==> src/rtl/convolucion_p3.sv <==
// convolucion_p3: full linear convolution Z = Y * H over external synchronous-read RAMs,
// with runtime sizes, signed/unsigned operands, saturating or wrapping output and abort.
module convolucion_p3 #(
   parameter int unsigned DATA_WIDTH        = 8,
   parameter int unsigned DATA_WIDTH_OUT    = 16,
   parameter int unsigned ADDRESS_WIDTH     = 5,
   parameter int unsigned ADDRESS_WIDTH_OUT = 6,
   parameter int unsigned READ_LATENCY      = 1
) (
   input  logic                         clk,
   input  logic                         rst,
   input  logic                         start_i,
   input  logic                         abort_i,
   input  logic                         signed_i,
   input  logic                         sat_i,
   input  logic [ADDRESS_WIDTH:0]       size_y_i,
   input  logic [ADDRESS_WIDTH:0]       size_h_i,
   input  logic [DATA_WIDTH-1:0]        data_y_i,
   input  logic [DATA_WIDTH-1:0]        data_h_i,
   output logic [ADDRESS_WIDTH-1:0]     mem_y_addr_o,
   output logic [ADDRESS_WIDTH-1:0]     mem_h_addr_o,
   output logic [ADDRESS_WIDTH_OUT-1:0] mem_z_addr_o,
   output logic [DATA_WIDTH_OUT-1:0]    data_z_o,
   output logic                         write_o,
   output logic                         busy_o,
   output logic                         done_o
);

   localparam int unsigned ACC = 2 * DATA_WIDTH + ADDRESS_WIDTH + 1;
   // Index width holds i up to Ly+Lh-2 and the intermediate i+1-Ly without overflow.
   localparam int unsigned IW  = ADDRESS_WIDTH + 2;

   localparam logic [DATA_WIDTH_OUT-1:0] SMAX = {1'b0, {(DATA_WIDTH_OUT-1){1'b1}}};
   localparam logic [DATA_WIDTH_OUT-1:0] SMIN = {1'b1, {(DATA_WIDTH_OUT-1){1'b0}}};
   localparam logic [DATA_WIDTH_OUT-1:0] UMAX = {DATA_WIDTH_OUT{1'b1}};

   typedef enum logic [2:0] {StIdle, StFetch, StDrain, StWrite, StDone} state_t;

   state_t                  state;
   logic                    sgn_mode;
   logic                    sat_mode;
   logic [IW-1:0]           len_y;
   logic [IW-1:0]           len_h;
   logic [IW-1:0]           last_i;
   logic [IW-1:0]           i_idx;
   logic [IW-1:0]           j_idx;
   logic [IW-1:0]           j_end;
   logic [1:0]              drain_cnt;
   logic [READ_LATENCY-1:0] vld;
   logic [ACC-1:0]          acc;
   logic                    wr_pulse;
   logic                    done_pulse;

   logic [ACC-1:0]          ext_y;
   logic [ACC-1:0]          ext_h;
   logic [ACC-1:0]          prod;
   logic [ACC-1:0]          acc_sum;
   logic [DATA_WIDTH_OUT-1:0] z_val;
   logic [IW-1:0]           i_nxt;
   logic [IW-1:0]           j_lo;
   logic [IW-1:0]           j_hi;
   logic [IW-1:0]           j_inc;

   assign ext_y   = {{(ACC-DATA_WIDTH){sgn_mode & data_y_i[DATA_WIDTH-1]}}, data_y_i};
   assign ext_h   = {{(ACC-DATA_WIDTH){sgn_mode & data_h_i[DATA_WIDTH-1]}}, data_h_i};
   // Modular ACC-bit product is exact for both signed and unsigned operands.
   assign prod    = ext_y * ext_h;
   assign acc_sum = vld[READ_LATENCY-1] ? acc + prod : acc;

   always_comb begin
      z_val = acc_sum[DATA_WIDTH_OUT-1:0];
      if (sat_mode) begin
         if (sgn_mode) begin
            if (!acc_sum[ACC-1] && (|acc_sum[ACC-2:DATA_WIDTH_OUT-1])) begin
               z_val = SMAX;
            end else if (acc_sum[ACC-1] && !(&acc_sum[ACC-2:DATA_WIDTH_OUT-1])) begin
               z_val = SMIN;
            end
         end else if (|acc_sum[ACC-1:DATA_WIDTH_OUT]) begin
            z_val = UMAX;
         end
      end
   end

   // Term range for the next output index: j in [max(0, i-Ly+1), min(i, Lh-1)].
   assign i_nxt = i_idx + IW'(1);
   assign j_lo  = (i_nxt >= len_y) ? (i_nxt - len_y + IW'(1)) : '0;
   assign j_hi  = (i_nxt < (len_h - IW'(1))) ? i_nxt : (len_h - IW'(1));
   assign j_inc = j_idx + IW'(1);

   always_ff @(posedge clk) begin
      if (rst) begin
         state        <= StIdle;
         sgn_mode     <= 1'b0;
         sat_mode     <= 1'b0;
         len_y        <= '0;
         len_h        <= '0;
         last_i       <= '0;
         i_idx        <= '0;
         j_idx        <= '0;
         j_end        <= '0;
         drain_cnt    <= '0;
         vld          <= '0;
         acc          <= '0;
         wr_pulse     <= 1'b0;
         done_pulse   <= 1'b0;
         mem_y_addr_o <= '0;
         mem_h_addr_o <= '0;
         mem_z_addr_o <= '0;
         data_z_o     <= '0;
      end else begin
         vld[0] <= (state == StFetch);
         for (int k = 1; k < int'(READ_LATENCY); k++) begin
            vld[k] <= vld[k-1];
         end
         if ((state != StIdle) && abort_i) begin
            state      <= StIdle;
            vld        <= '0;
            acc        <= '0;
            wr_pulse   <= 1'b0;
            done_pulse <= 1'b0;
         end else begin
            unique case (state)
               StIdle: begin
                  if (start_i) begin
                     sgn_mode <= signed_i;
                     sat_mode <= sat_i;
                     len_y    <= IW'(size_y_i);
                     len_h    <= IW'(size_h_i);
                     last_i   <= IW'(size_y_i) + IW'(size_h_i) - IW'(2);
                     acc      <= '0;
                     if ((size_y_i == '0) || (size_h_i == '0)) begin
                        state      <= StDone;
                        done_pulse <= 1'b1;
                     end else begin
                        state        <= StFetch;
                        i_idx        <= '0;
                        j_idx        <= '0;
                        j_end        <= '0;
                        mem_y_addr_o <= '0;
                        mem_h_addr_o <= '0;
                     end
                  end
               end
               StFetch: begin
                  acc <= acc_sum;
                  if (j_idx == j_end) begin
                     state     <= StDrain;
                     drain_cnt <= '0;
                  end else begin
                     j_idx        <= j_inc;
                     mem_h_addr_o <= j_inc[ADDRESS_WIDTH-1:0];
                     mem_y_addr_o <= ADDRESS_WIDTH'(i_idx - j_inc);
                  end
               end
               StDrain: begin
                  if (drain_cnt == 2'(READ_LATENCY - 1)) begin
                     state        <= StWrite;
                     data_z_o     <= z_val;
                     mem_z_addr_o <= ADDRESS_WIDTH_OUT'(i_idx);
                     wr_pulse     <= 1'b1;
                     acc          <= '0;
                  end else begin
                     acc       <= acc_sum;
                     drain_cnt <= drain_cnt + 2'd1;
                  end
               end
               StWrite: begin
                  wr_pulse <= 1'b0;
                  if (i_idx == last_i) begin
                     state      <= StDone;
                     done_pulse <= 1'b1;
                  end else begin
                     state        <= StFetch;
                     i_idx        <= i_nxt;
                     j_idx        <= j_lo;
                     j_end        <= j_hi;
                     mem_h_addr_o <= j_lo[ADDRESS_WIDTH-1:0];
                     mem_y_addr_o <= ADDRESS_WIDTH'(i_nxt - j_lo);
                  end
               end
               StDone: begin
                  done_pulse <= 1'b0;
                  state      <= StIdle;
               end
               default: state <= StIdle;
            endcase
         end
      end
   end

   // An abort arriving during WRITE or DONE must kill that cycle's pulse.
   assign write_o = wr_pulse & ~abort_i;
   assign done_o  = done_pulse & ~abort_i;
   assign busy_o  = (state != StIdle);

endmodule
==> config.mk <==
export PLATFORM = asap7
export DESIGN_NAME = convolucion_p3
export DESIGN_NICKNAME = d
export VERILOG_FILES = /design/src/rtl/convolucion_p3.sv
export SDC_FILE = /design/constraint.sdc
export NUM_CORES = 1
export LEC_CHECK = 0
export BUFFER_PORTS_ARGS = -buffer_cell BUFx2_ASAP7_75t_R
export CORE_MARGIN = 0.75
export CORE_UTILIZATION = 40
export CORNER = BC
export DETAILED_ROUTE_END_ITERATION = 12
export PLACE_DENSITY = 0.69
export SETUP_SLACK_MARGIN = 2.0
export SYNTH_ARGS = -nofsm -noshare
export SYNTH_HDL_FRONTEND = slang
export SYNTH_SLANG_ARGS = --single-unit
==> constraint.sdc <==
# times in ps, capacitances in fF
create_clock -name clk -period 1005 [get_ports clk]
set_input_delay 301.5 -clock clk [delete_from_list [all_inputs] [get_ports clk]]
set_output_delay 301.5 -clock clk [all_outputs]
set_load 0.5 [all_outputs]
Word-level counts from Yosys, hierarchy flattened
Cells that the tools add are included.
{"block": "totals", "regBits": 104, "latch_bits": 0, "mem_bits_rw": 0, "rom_bits": 0, "inputBits": 34, "mem_count": 0}
{"block": "classes", "n_addsub": 11, "multipliers": 1, "n_div": 0, "n_lt_le_gt_ge": 2, "eq_ne": 15, "shifts": 0, "mux": 43, "bitwise": 6, "reduce_logical": 30}
{"cell": "$mux W16", "n": 5}
{"cell": "$mux W22", "n": 3}
{"cell": "$pmux W22 S3", "n": 1}
{"cell": "$mux W7", "n": 8}
{"cell": "$mux W5", "n": 6}
{"cell": "$pmux W5 S3", "n": 2}
{"cell": "$pmux W7 S2", "n": 2}
{"cell": "$add A22 B22 Y22", "n": 1}
{"cell": "$add A7 B1 Y7 const B", "n": 3}
{"cell": "$pmux W7 S3", "n": 1}
{"cell": "$mul A9 B9 Y18", "n": 1}
{"cell": "$ne A2 B2 Y1 const B", "n": 8}
{"cell": "$mux W3", "n": 5}
{"cell": "$eq A7 B7 Y1", "n": 2}
{"cell": "$logic_not A6 Y1", "n": 2}
{"cell": "$pmux W3 S4", "n": 1}
{"cell": "$reduce_and A6 Y1", "n": 2}
{"cell": "$reduce_bool A3 Y1", "n": 4}
{"cell": "$reduce_or A6 Y1", "n": 2}
{"cell": "$sub A5 B5 Y5", "n": 2}
{"cell": "$reduce_and A3 Y1", "n": 3}
{"cell": "$reduce_and A4 Y1", "n": 2}
{"cell": "$add A6 B6 Y7", "n": 1}
{"cell": "$ge A7 B6 Y1", "n": 1}
{"cell": "25 further kinds", "n": 40}

Depth between registers and ports, before layout
Gate-level depths: netlist (run 1).
{"block": "logic_depth", "ltp_word": 11, "mapped_depth": 30, "mapped_depth_nobuf": 28}

Least setup slack after synthesis (run 1)
No wires, ideal clock.
{"block": "synth_timing", "path_type": "input-to-reg", "from": "input port data_h_i[1]", "to": "register data_z_o[11]", "arrival_time_ps": 1061.6, "required_time_ps": 994.9, "slack_ps": -66.7, "path_stages": 29, "cell_sequence": "BUFx2 > AND2x2 > FAx1 > INVx1 > FAx1 > XOR2x2 > FAx1 > OR2x2 > OR2x2 > AND2x2 > FAx1 > AND3x1 > OA21x2 > NOR2x1 > AO21x1 > FAx1 > XNOR2x2 > AO221x1 > OA22x2 > OA221x2 > OR4x1 > AO21x1 > AND3x1 > OA21x2 > XOR2x2 > AND4x2 > AOI211x1 > OR3x1 > OA211x2"}
{"block": "synth_via", "elab_chain_cells": 10, "elab_cells_between_ends": 15, "cone_classes": "1 x add/sub; 1 x mul; 6 x mux; 7 x reduce/logical"}
{"item": "start, declared", "line_no": "19", "text": "input logic [DATA_WIDTH-1:0] data_h_i,"}
{"item": "$mul A9 B9 Y18 (*)", "line_no": "67", "text": "assign prod = ext_y * ext_h;"}
{"item": "$add A22 B22 Y22 (*)", "line_no": "68", "text": "assign acc_sum = vld[READ_LATENCY-1] ? acc + prod : acc;"}
{"item": "$mux W22 (*)", "line_no": "68"}
{"item": "$reduce_and A6 Y1", "line_no": "76", "text": "end else if (acc_sum[ACC-1] && !(&acc_sum[ACC-2:DATA_WIDTH_OUT-1])) begin"}
{"item": "$logic_not A1 Y1", "line_no": "76"}
{"item": "$logic_and A1 B1 Y1", "line_no": "76"}
{"item": "$mux W16", "line_no": "76"}
{"item": "$mux W16", "line_no": "74", "text": "if (!acc_sum[ACC-1] && (|acc_sum[ACC-2:DATA_WIDTH_OUT-1])) begin"}
{"item": "$mux W16", "line_no": "73", "text": "if (sgn_mode) begin"}
{"item": "$mux W16 (*)", "line_no": "72", "text": "if (sat_mode) begin"}
{"item": "end signal, assigned", "line_no": "159", "text": "data_z_o <= z_val;"}
{"item": "end, declared", "line_no": "23", "text": "output logic [DATA_WIDTH_OUT-1:0] data_z_o,"}
Every way passes the cells marked *; elsewhere a longest branch is shown, timed or not.
A chain may end at the register's enable or synchronous reset.

Worst setup path in the final report (run 1)
{"block": "layout_timing", "from": "input port data_y_i[0]", "to": "register data_z_o[11]"}
{"block": "layout_via", "elab_chain_cells": 10, "elab_cells_between_ends": 15, "cone_classes": "1 x add/sub; 1 x mul; 6 x mux; 7 x reduce/logical"}
{"item": "start, declared", "line_no": "18", "text": "input logic [DATA_WIDTH-1:0] data_y_i,"}
{"item": "$mul A9 B9 Y18 (*)", "line_no": "67"}
{"item": "$add A22 B22 Y22 (*)", "line_no": "68"}
{"item": "$mux W22 (*)", "line_no": "68"}
{"item": "$reduce_and A6 Y1", "line_no": "76"}
{"item": "$logic_not A1 Y1", "line_no": "76"}
{"item": "$logic_and A1 B1 Y1", "line_no": "76"}
{"item": "$mux W16", "line_no": "76"}
{"item": "$mux W16", "line_no": "74"}
{"item": "$mux W16", "line_no": "73"}
{"item": "$mux W16 (*)", "line_no": "72"}
Marked as above.

==> results.json, run 1 <==
{
  "p_leak_nw": 123,
  "grt_pass1_wl_mm": 4.93,
  "rr_startpoint": "sgn_mode$_SDFFE_PP0P_",
  "place_ws_ps": -63.5,
  "root_buffer": "BUFx4",
  "seq_power_share": 0.170,
  "wl_per_cell_um": 1.93,
  "finalPower_mw": 1.32,
  "p_comb_frac": 0.751,
  "critPathKind": "in -> reg",
  "rsz0062_at_grt": "false",
  "hold_violations": 0,
  "setup_viol": 0,
  "grt_pass1_vias": 10400,
  "setup_slack_ps": 27.6,
  "cp.required_ps": 1047,
  "multi_input_area_um2": 112,
  "tightest_slew_ps": 159,
  "overflow": 0,
  "maxSlewViolCount": 0,
  "worst_hold_slack_ps": 38.6,
  "hold_start": "data_z_o[15]$_SDFFE_PP0P_",
  "fillCellCount": 1912,
  "mostFrequentLayoutCells": "173 x INVx1, 128 x AND2x2, 111 x XNOR2x2",
  "seq_area_frac_synth": 0.187,
  "place_area_um2": 166,
  "cts_buffers": 9,
  "arrival_ps": 1019,
  "coreArea_um2": 381,
  "worst-path-max-fanout": 6,
  "drive_gt1_frac": 0.447,
  "synth_seq_cells": 99,
  "clkTransAtPathRegs_ps": 22,
  "whs_path_depth": 1,
  "route.detailed.drc": 0,
  "num_io_pins": 69,
  "synth_ff_type": "DFFHQNx1",
  "final_antenna_net_count": 0,
  "power_density_nw_per_um2": 7800,
  "path_delay_family": "compound AO/OA/AOI/OAI gates",
  "die_h_um": 21.1,
  "reg2regPathDepth": 31,
  "drt-initial-drc-count": 248,
  "grtUsageTotal": 0.0817,
  "nets": 1500,
  "cts_max_level": 3,
  "ys_async_sr_fraction": 0,
  "mostFrequentLayoutCell": "INVx1",
  "crit_buf_inv": 6,
  "r2r_end": "data_z_o[11]$_SDFFE_PP0P_",
  "place_inst": 1524,
  "syn-num-nets": 1396,
  "fmax_ghz": 1.02,
  "slew_headroom": 0.503,
  "fin_tns_setup_ps": 0,
  "drv_cap": 0,
  "regArea_um2": 28.9,
  "cp_common_cell": "FAx1",
  "cts.sinks": 99,
  "grt_max_degree": 35,
  "min_to": "data_z_o[15]$_SDFFE_PP0P_",
  "syn_area_um2": 154,
  "firstDrtPassIters": 4,
  "clockBufferDepth": 2,
  "reg2reg_slack_ps": 203,
  "syn2layout_area_growth_pct": 9.66,
  "yosys_warnings": 1,
  "netSwitchingFraction": 0.427,
  "via_per_inst": 7.11,
  "antennaDiodeCount": 0,
  "fin_util": 0.443,
  "max_stage_delay_ps": 59,
  "fin_area_um2": 169,
  "period_share": 0.973,
  "row_count": 72,
  "dp_hpwl_mm": 2.43,
  "dieArea_um2": 446,
  "hold_class": "reg -> reg",
  "die_w_um": 21.1,
  "cts_resized": 0,
  "vias": 11000,
  "finClkSkew_ps": 4.13,
  "start_util": 0.404,
  "gp_congestion": 0.571,
  "ir_drop_v": 0.00251,
  "routed_wirelength_mm": 2.98,
  "outcome": "finished clean",
  "fin_cells": 1543,
  "power_frac_clock": 0.079,
  "synth_cell_types": 44,
  "numPortBuffers": 68,
  "critPathCaptureType": "register",
  "post-route-min-period_ps": 977,
  "avgSynthCellArea_um2": 0.119,
  "hold_buffers": 0,
  "slowest_stage": "FAx1",
  "start_kind": "input port",
  "syn-instance-count": 1291,
  "power_switching_uw": 562,
  "clock_latency_ps": 52,
  "cts_tree": "built",
  "p_int_uw": 754
}
==> synth_stat cells (all sizes together) (32+ instances only) <==
| cell type | number | area share |
|---|---|---|
| OR2 | 38 | 0.022 |
| AO21 | 55 | 0.031 |
| BUF | 77 | 0.038 |
| OAI22 | 32 | 0.030 |
| AND3 | 47 | 0.027 |
| NOR2 | 49 | 0.028 |
| NAND2 | 83 | 0.047 |
| INV | 174 | 0.050 |
| OA211 | 48 | 0.036 |
| FA | 71 | 0.094 |
| OR3 | 41 | 0.023 |
| DFFHQN | 99 | 0.19 |
| AND2 | 135 | 0.077 |
| XNOR2 | 112 | 0.12 |
| OA21 | 43 | 0.029 |
==> state kept, by name, summed over array words and instances (netlist names), 2 cells and up <==
name / flops
acc: 22
data_z_o: 16
i_idx: 7
j_end: 7
last_i: 7
len_h: 6
len_y: 6
mem_z_addr_o: 6
mem_y_addr_o: 5
mem_h_addr_o: 4
j_idx: 3
state: 3
drain_cnt: 2
==> worst max-delay path by stage <==
stage           startpoint                        end  slack [ps]  depth (start not counted)
3_5_place_dp   data_y_i[0]   data_z_o[6]$_SDFFE_PP0P_         -63                         31
3_3_place_gp   data_y_i[0]   data_z_o[9]$_SDFFE_PP0P_         -57                         31
6_report       data_y_i[0]  data_z_o[11]$_SDFFE_PP0P_          28                         33
5_1_grt        data_h_i[0]  data_z_o[12]$_SDFFE_PP0P_           8                         32
2_1_floorplan  data_h_i[1]  data_z_o[11]$_SDFFE_PP0P_         -46                         29
4_1_cts        data_y_i[0]  data_z_o[11]$_SDFFE_PP0P_          13                         32
==> power by group through the flow <==
stage	Sequential, mW	Combinational (mW)	Clock (mW)
after floorplan	0.222	0.845	0
after global placement	0.230	0.973	0
after detailed placement	0.231	0.981	0
after CTS	0.224	0.988	0.104
after global routing	0.226	1.03	0.108
final	0.224	0.988	0.104
==> timing repair <==
| item | CTS | global route |
|---|---|---|
| setup endpoints to repair | 9 | 15 |
| setup buffers | 1 | 3 |
| hold endpoints to repair | 0 | 0 |
| pin swaps | 1 | 2 |
==> cell families after synthesis <==
logic type | synth area share
buf+inv | 0.0874
fa+ha+maj | 0.113
simple gates | 0.263
compound gates | 0.210
flops | 0.187
xor+xnor | 0.140
==> area by class of cell <==
cell class,count,area share
clock buffer,13,0.0115
clock inverter,2,0.000863
inverter,174,0.0452
multi-input combinational,941,0.664
sequential,99,0.171
tap,144,0.0249
timing repair buffer,170,0.0825
==> layer usage <==
layer	track usage	vias to the layer above	wire [um]
M5	0.0161	0	56
M7	0	-	0
M1	-	4350	-
M3	0.170	438	1540
M6	0	0	0
M2	0.196	6133	1220
M4	0.0114	53	175
(Power assumes the default switching activity.)
==> run 2, diff against run 1 <==
--- a/config.mk
+++ b/config.mk
@@ -9,6 +9,8 @@
 export CORE_MARGIN = 0.75
 export CORE_UTILIZATION = 40
 export CORNER = BC
+export CTS_BUF_LIST = BUFx4_ASAP7_75t_R BUFx8_ASAP7_75t_R BUFx16f_ASAP7_75t_R
+export CTS_CLUSTER_SIZE = 24
 export DETAILED_ROUTE_END_ITERATION = 12
 export PLACE_DENSITY = 0.69
 export SETUP_SLACK_MARGIN = 2.0
==> results.json, run 2 (synthesis results as in run 1) <==
{
  "firstDrtPassIters": 4,
  "coreArea_um2": 381,
  "mostFrequentLayoutCells": "173 x INVx1, 128 x AND2x2, 111 x XNOR2x2",
  "maxSlewViolCount": 0,
  "r2r_end": "data_z_o[12]$_SDFFE_PP0P_",
  "tightest_slew_ps": 163,
  "grt_max_degree": 35,
  "reg2reg_slack_ps": 207,
  "clock_latency_ps": 52,
  "rr_startpoint": "sgn_mode$_SDFFE_PP0P_",
  "drive_gt1_frac": 0.447,
  "nets": 1500,
  "num_io_pins": 69,
  "finClkSkew_ps": 4.04,
  "dieArea_um2": 446,
  "cts_max_level": 3,
  "cp.required_ps": 1047,
  "clkTransAtPathRegs_ps": 21,
  "drt-initial-drc-count": 268,
  "post-route-min-period_ps": 975,
  "arrival_ps": 1017,
  "hold_buffers": 0,
  "vias": 11000,
  "fmax_ghz": 1.03,
  "row_count": 72,
  "critPathCaptureType": "register",
  "whs_path_depth": 1,
  "worst-path-max-fanout": 6,
  "place_ws_ps": -63.5,
  "die_w_um": 21.1,
  "ir_drop_v": 0.00250,
  "cp_common_cell": "FAx1",
  "drv_cap": 0,
  "rsz0062_at_grt": "false",
  "antennaDiodeCount": 0,
  "reg2regPathDepth": 31,
  "critPathKind": "in -> reg",
  "setup_viol": 0,
  "gp_congestion": 0.571,
  "cts_buffers": 9,
  "power_density_nw_per_um2": 7730,
  "final_antenna_net_count": 0,
  "start_kind": "input port",
  "slowest_stage": "FAx1",
  "cts.sinks": 99,
  "fin_area_um2": 168,
  "largest_reg_flops": 22,
  "hold_class": "reg -> reg",
  "dp_hpwl_mm": 2.43,
  "place_inst": 1524,
  "wl_per_cell_um": 1.93,
  "hold_start": "data_z_o[15]$_SDFFE_PP0P_",
  "grtUsageTotal": 0.0816,
  "hold_violations": 0,
  "via_per_inst": 7.15,
  "max_stage_delay_ps": 58,
  "mostFrequentLayoutCell": "INVx1",
  "route.detailed.drc": 0,
  "die_h_um": 21.1,
  "cts_tree": "built",
  "outcome": "finished clean",
  "p_leak_nw": 122,
  "clockBufferDepth": 2,
  "setup_slack_ps": 29.7,
  "fin_cells": 1543,
  "start_util": 0.404,
  "fin_tns_setup_ps": 0,
  "root_buffer": "BUFx4",
  "regMostFlops": "acc",
  "routed_wirelength_mm": 2.98,
  "overflow": 0,
  "grt_pass1_vias": 10400,
  "period_share": 0.970,
  "slew_headroom": 0.492,
  "largest_registers": "acc x22, data_z_o x16",
  "min_to": "data_z_o[15]$_SDFFE_PP0P_",
  "numPortBuffers": 68,
  "grt_pass1_wl_mm": 4.93,
  "fillCellCount": 1914,
  "syn2layout_area_growth_pct": 9.39,
  "place_area_um2": 166
}
==> run 2: cell types whose count changed in the layout (fill, tap and decap cells not counted), sizes merged <==
cell and change:
BUF -2, INV +2
==> run 2: critical path, delay by kind of cell <==
family          cells  cell delay (ps)
xor+xnor            3               59
simple gates        9              189
fa+ha+maj           5              167
compound gates     10              201
buf+inv             6               94
==> run 2: timing repair <==
item | in CTS | in global routing
setup buffers | 1 | 3
pin swaps | 1 | 2
endpoints found under the hold margin | 0 | 0
endpoints found under the setup margin | 9 | 15
resized for setup | 0 | 0
==> run 2: how the worst max path moves through the flow <==
| stage | start | end | slack (ps) | depth (start not counted) |
|---|---|---|---|---|
| 2_1_floorplan | data_h_i[1] | data_z_o[11]$_SDFFE_PP0P_ | -46 | 29 |
| 3_3_place_gp | data_y_i[0] | data_z_o[9]$_SDFFE_PP0P_ | -57 | 31 |
| 3_5_place_dp | data_y_i[0] | data_z_o[6]$_SDFFE_PP0P_ | -63 | 31 |
| 4_1_cts | data_y_i[0] | data_z_o[6]$_SDFFE_PP0P_ | 14 | 32 |
| 5_1_grt | data_h_i[0] | data_z_o[12]$_SDFFE_PP0P_ | 8 | 32 |
| 6_report | data_y_i[0] | data_z_o[12]$_SDFFE_PP0P_ | 30 | 33 |
==> run 2: through the flow <==
step                      utilization  hold slack, ps  total power, mW
after global routing            0.442            40.3             1.35
after detailed placement        0.437            38.2             1.21
after floorplan                     -            34.5             1.07
final                           0.442            38.5             1.30
after CTS                       0.441            38.3             1.30
after global placement          0.437            38.0             1.20
==> run 2: per-layer routing <==
| metal | track usage | up-vias | routed length (um) |
|---|---|---|---|
| M7 | 0 | - | 0 |
| M6 | 0 | 0 | 0 |
| M5 | 0.0161 | 0 | 58 |
| M4 | 0.0111 | 60 | 176 |
| M3 | 0.170 | 481 | 1530 |
| M2 | 0.196 | 6135 | 1210 |
| M1 | - | 4351 | - |
==> run 2: layout make-up <==
cell class,count,area [um^2],area share
well taps,144,4.20,0.0249
multi-input cells,941,112,0.666
flip-flops and latches,99,28.9,0.171
repair buffers,170,13.9,0.0827
clock buffers,11,1.41,0.00840
inverters,174,7.63,0.0453
clock inverters,4,0.262,0.00156
==> run 2: power breakdown <==
part           internal [mW]  switching, mW  total (mW)
registers              0.195         0.0290       0.224
logic                  0.507          0.481       0.988
clock network         0.0365         0.0522      0.0887
total                  0.739          0.562        1.30
==> run 3, diff against run 2 <==
--- a/config.mk
+++ b/config.mk
@@ -5,6 +5,7 @@
 export SDC_FILE = /design/constraint.sdc
 export NUM_CORES = 1
 export LEC_CHECK = 0
+export ABC_AREA = 1
 export BUFFER_PORTS_ARGS = -buffer_cell BUFx2_ASAP7_75t_R
 export CORE_MARGIN = 0.75
 export CORE_UTILIZATION = 40
@@ -12,7 +13,7 @@
 export CTS_BUF_LIST = BUFx4_ASAP7_75t_R BUFx8_ASAP7_75t_R BUFx16f_ASAP7_75t_R
 export CTS_CLUSTER_SIZE = 24
 export DETAILED_ROUTE_END_ITERATION = 12
-export PLACE_DENSITY = 0.69
+export PLACE_DENSITY = 0.68
 export SETUP_SLACK_MARGIN = 2.0
 export SYNTH_ARGS = -nofsm -noshare
 export SYNTH_HDL_FRONTEND = slang
==> results.json, run 3 <==
{
  "outcome": "finished clean",
  "synthAdderAreaFrac": 0.0947,
  "largest_registers": "acc x22, data_z_o x16",
  "largest_reg_flops": 22,
  "synth_comb_area_leader": "simple AND/OR/NAND/NOR gates",
  "fin_area_um2": 172,
  "ys_async_sr_fraction": 0,
  "drv_cap": 0,
  "p_leak_nw": 122,
  "vias": 11400,
  "post-route-min-period_ps": 956,
  "cts_max_level": 3,
  "cts.sinks": 99,
  "wl_per_cell_um": 1.90,
  "fmax_ghz": 1.05,
  "grt_pass1_vias": 10800,
  "arrival_ps": 993,
  "synth_common_cells": "253 x INVx1, 139 x AND2x2, 112 x NAND2x1",
  "syn2layout_area_growth_pct": 7.42,
  "avgSynthCellArea_um2": 0.113,
  "synthDominantCellAreaShare": 0.180,
  "syn-instance-count": 1412,
  "coreArea_um2": 394,
  "yosys-top-cells-area": "DFFHQNx1 18%, FAx1 9.1%, XOR2x2 8.1%, AND2x2 7.6%, INVx1 6.9%",
  "seq_area_frac_synth": 0.180,
  "start_kind": "input port",
  "via_per_inst": 6.90,
  "place_ws_ps": -27.5,
  "yosys_warnings": 1,
  "dp_hpwl_mm": 2.54,
  "tightest_slew_ps": 222,
  "route.detailed.drc": 0,
  "row_count": 73,
  "period_share": 0.952,
  "cp.required_ps": 1042,
  "routed_wirelength_mm": 3.13,
  "setup_viol": 0,
  "synth-compound-area-share": 0.239,
  "synth_cell_types": 46,
  "hold_violations": 0,
  "worst_hold_slack_ps": 38.6,
  "fin_tns_setup_ps": 0,
  "numPortBuffers": 68,
  "fillCellCount": 2063,
  "mostFrequentLayoutCells": "250 x INVx1, 139 x AND2x2, 112 x NAND2x1",
  "grt_max_degree": 44,
  "rsz0062_at_grt": "false",
  "grtUsageTotal": 0.0833,
  "worst-path-max-fanout": 15,
  "path_delay_family": "adder cells",
  "max_stage_delay_ps": 49,
  "synth.most_common_cell": "INVx1",
  "final_antenna_net_count": 0,
  "cts_buffers": 9,
  "synth_ff_type": "DFFHQNx1",
  "place_area_um2": 170,
  "cts_tree": "built",
  "die_w_um": 21.5,
  "hold_class": "reg -> reg",
  "setup_slack_ps": 48.6,
  "firstDrtPassIters": 4,
  "critPathCaptureType": "register",
  "clkTransAtPathRegs_ps": 24,
  "place_inst": 1624,
  "synth_top_cell_by_area": "DFFHQNx1",
  "syn_area_um2": 160,
  "root_buffer": "BUFx4",
  "start_util": 0.406,
  "overflow": 0,
  "hold_buffers": 0,
  "grt_pass1_wl_mm": 5.13,
  "cp_common_cell": "AOI21x1",
  "fin_cells": 1645,
  "yosys.area_share.simple": 0.258,
  "synth_seq_cells": 99,
  "power_density_nw_per_um2": 7400,
  "syn-num-nets": 1517,
  "reg2reg_slack_ps": 205,
  "clock_latency_ps": 53,
  "nets": 1599,
  "antennaDiodeCount": 0,
  "fin_util": 0.436,
  "drive_gt1_frac": 0.358,
  "maxSlewViolCount": 0,
  "drt-initial-drc-count": 221,
  "num_io_pins": 69,
  "slew_headroom": 0.306,
  "die_h_um": 21.5,
  "crit_buf_inv": 10,
  "mostFrequentLayoutCell": "INVx1",
  "slowest_stage": "FAx1",
  "regMostFlops": "acc",
  "finalPower_mw": 1.27,
  "ir_drop_v": 0.00276,
  "dieArea_um2": 462,
  "gp_congestion": 0.581,
  "critPathKind": "in -> reg",
  "clockBufferDepth": 2,
  "synthXorXnorAreaFrac": 0.119,
  "finClkSkew_ps": 5.26
}
[run 3: changes by cell type after synthesis, moves of 23 or more]
cell     before  now
AO21x1       55   98
AOI21x1      10   78
BUFx2        70   47
INVx1       173  253
NAND2x1      83  112
NOR2x1       49  101
OA211x2      48   19
OAI21x1      16   45
OAI22x1      32    1
OR2x2        37   14
OR3x1        41    1
XNOR2x2     111   34
XOR2x2       22   81
[run 3: layer usage]
layer  part of all wire  wire length (um)  global-route usage
M2                 0.44              1360               0.218
M3                 0.47              1470               0.161
M4                0.079               248              0.0150
M5                0.014                45              0.0113
M6                    0                 0                   0
M7                    0                 0                   0
[run 3: what timing repair did]
item,CTS,global route
resized for setup,0,1
setup endpoints to repair,0,15
setup buffers,0,5
endpoints found under the hold margin,0,0
[run 3: cell type report]
class | instances | area, um^2 | share of cell area
multi-input cells | 988 | 114 | 0.662
well taps | 146 | 4.26 | 0.0248
repair buffers | 136 | 11.3 | 0.0655
clock buffers | 11 | 1.20 | 0.00696
clock inverters | 5 | 0.569 | 0.00331
inverters | 260 | 11.9 | 0.0691
flip-flops and latches | 99 | 28.9 | 0.168
[run 3: where the power goes]
part,internal [mW],leakage (nW),switching (mW)
Sequential,0.187,16.2,0.0288
Combinational,0.460,105,0.506
Clock,0.0331,1.39,0.0575
Total,0.680,122,0.592
[run 3: path summary, 6_finish.rpt]
kind	startpoint	endpoint	cells after the start
setup reg to reg	sgn_mode$_SDFFE_PP0P_	data_z_o[10]$_SDFFE_PP0P_	34
setup / recovery	data_h_i[7]	data_z_o[10]$_SDFFE_PP0P_	39
hold / removal	last_i[4]$_SDFFE_PP0P_	last_i[4]$_SDFFE_PP0P_	1
hold reg to reg	last_i[4]$_SDFFE_PP0P_	last_i[4]$_SDFFE_PP0P_	1
[run 3: logic make-up after synthesis]
group | Yosys count
adders and majority gates | 76
AOI/OAI and AO/OA | 351
and+or+nand+nor | 443
xor gates and xnor gates | 118
buffers and inverters | 325
DFF | 99
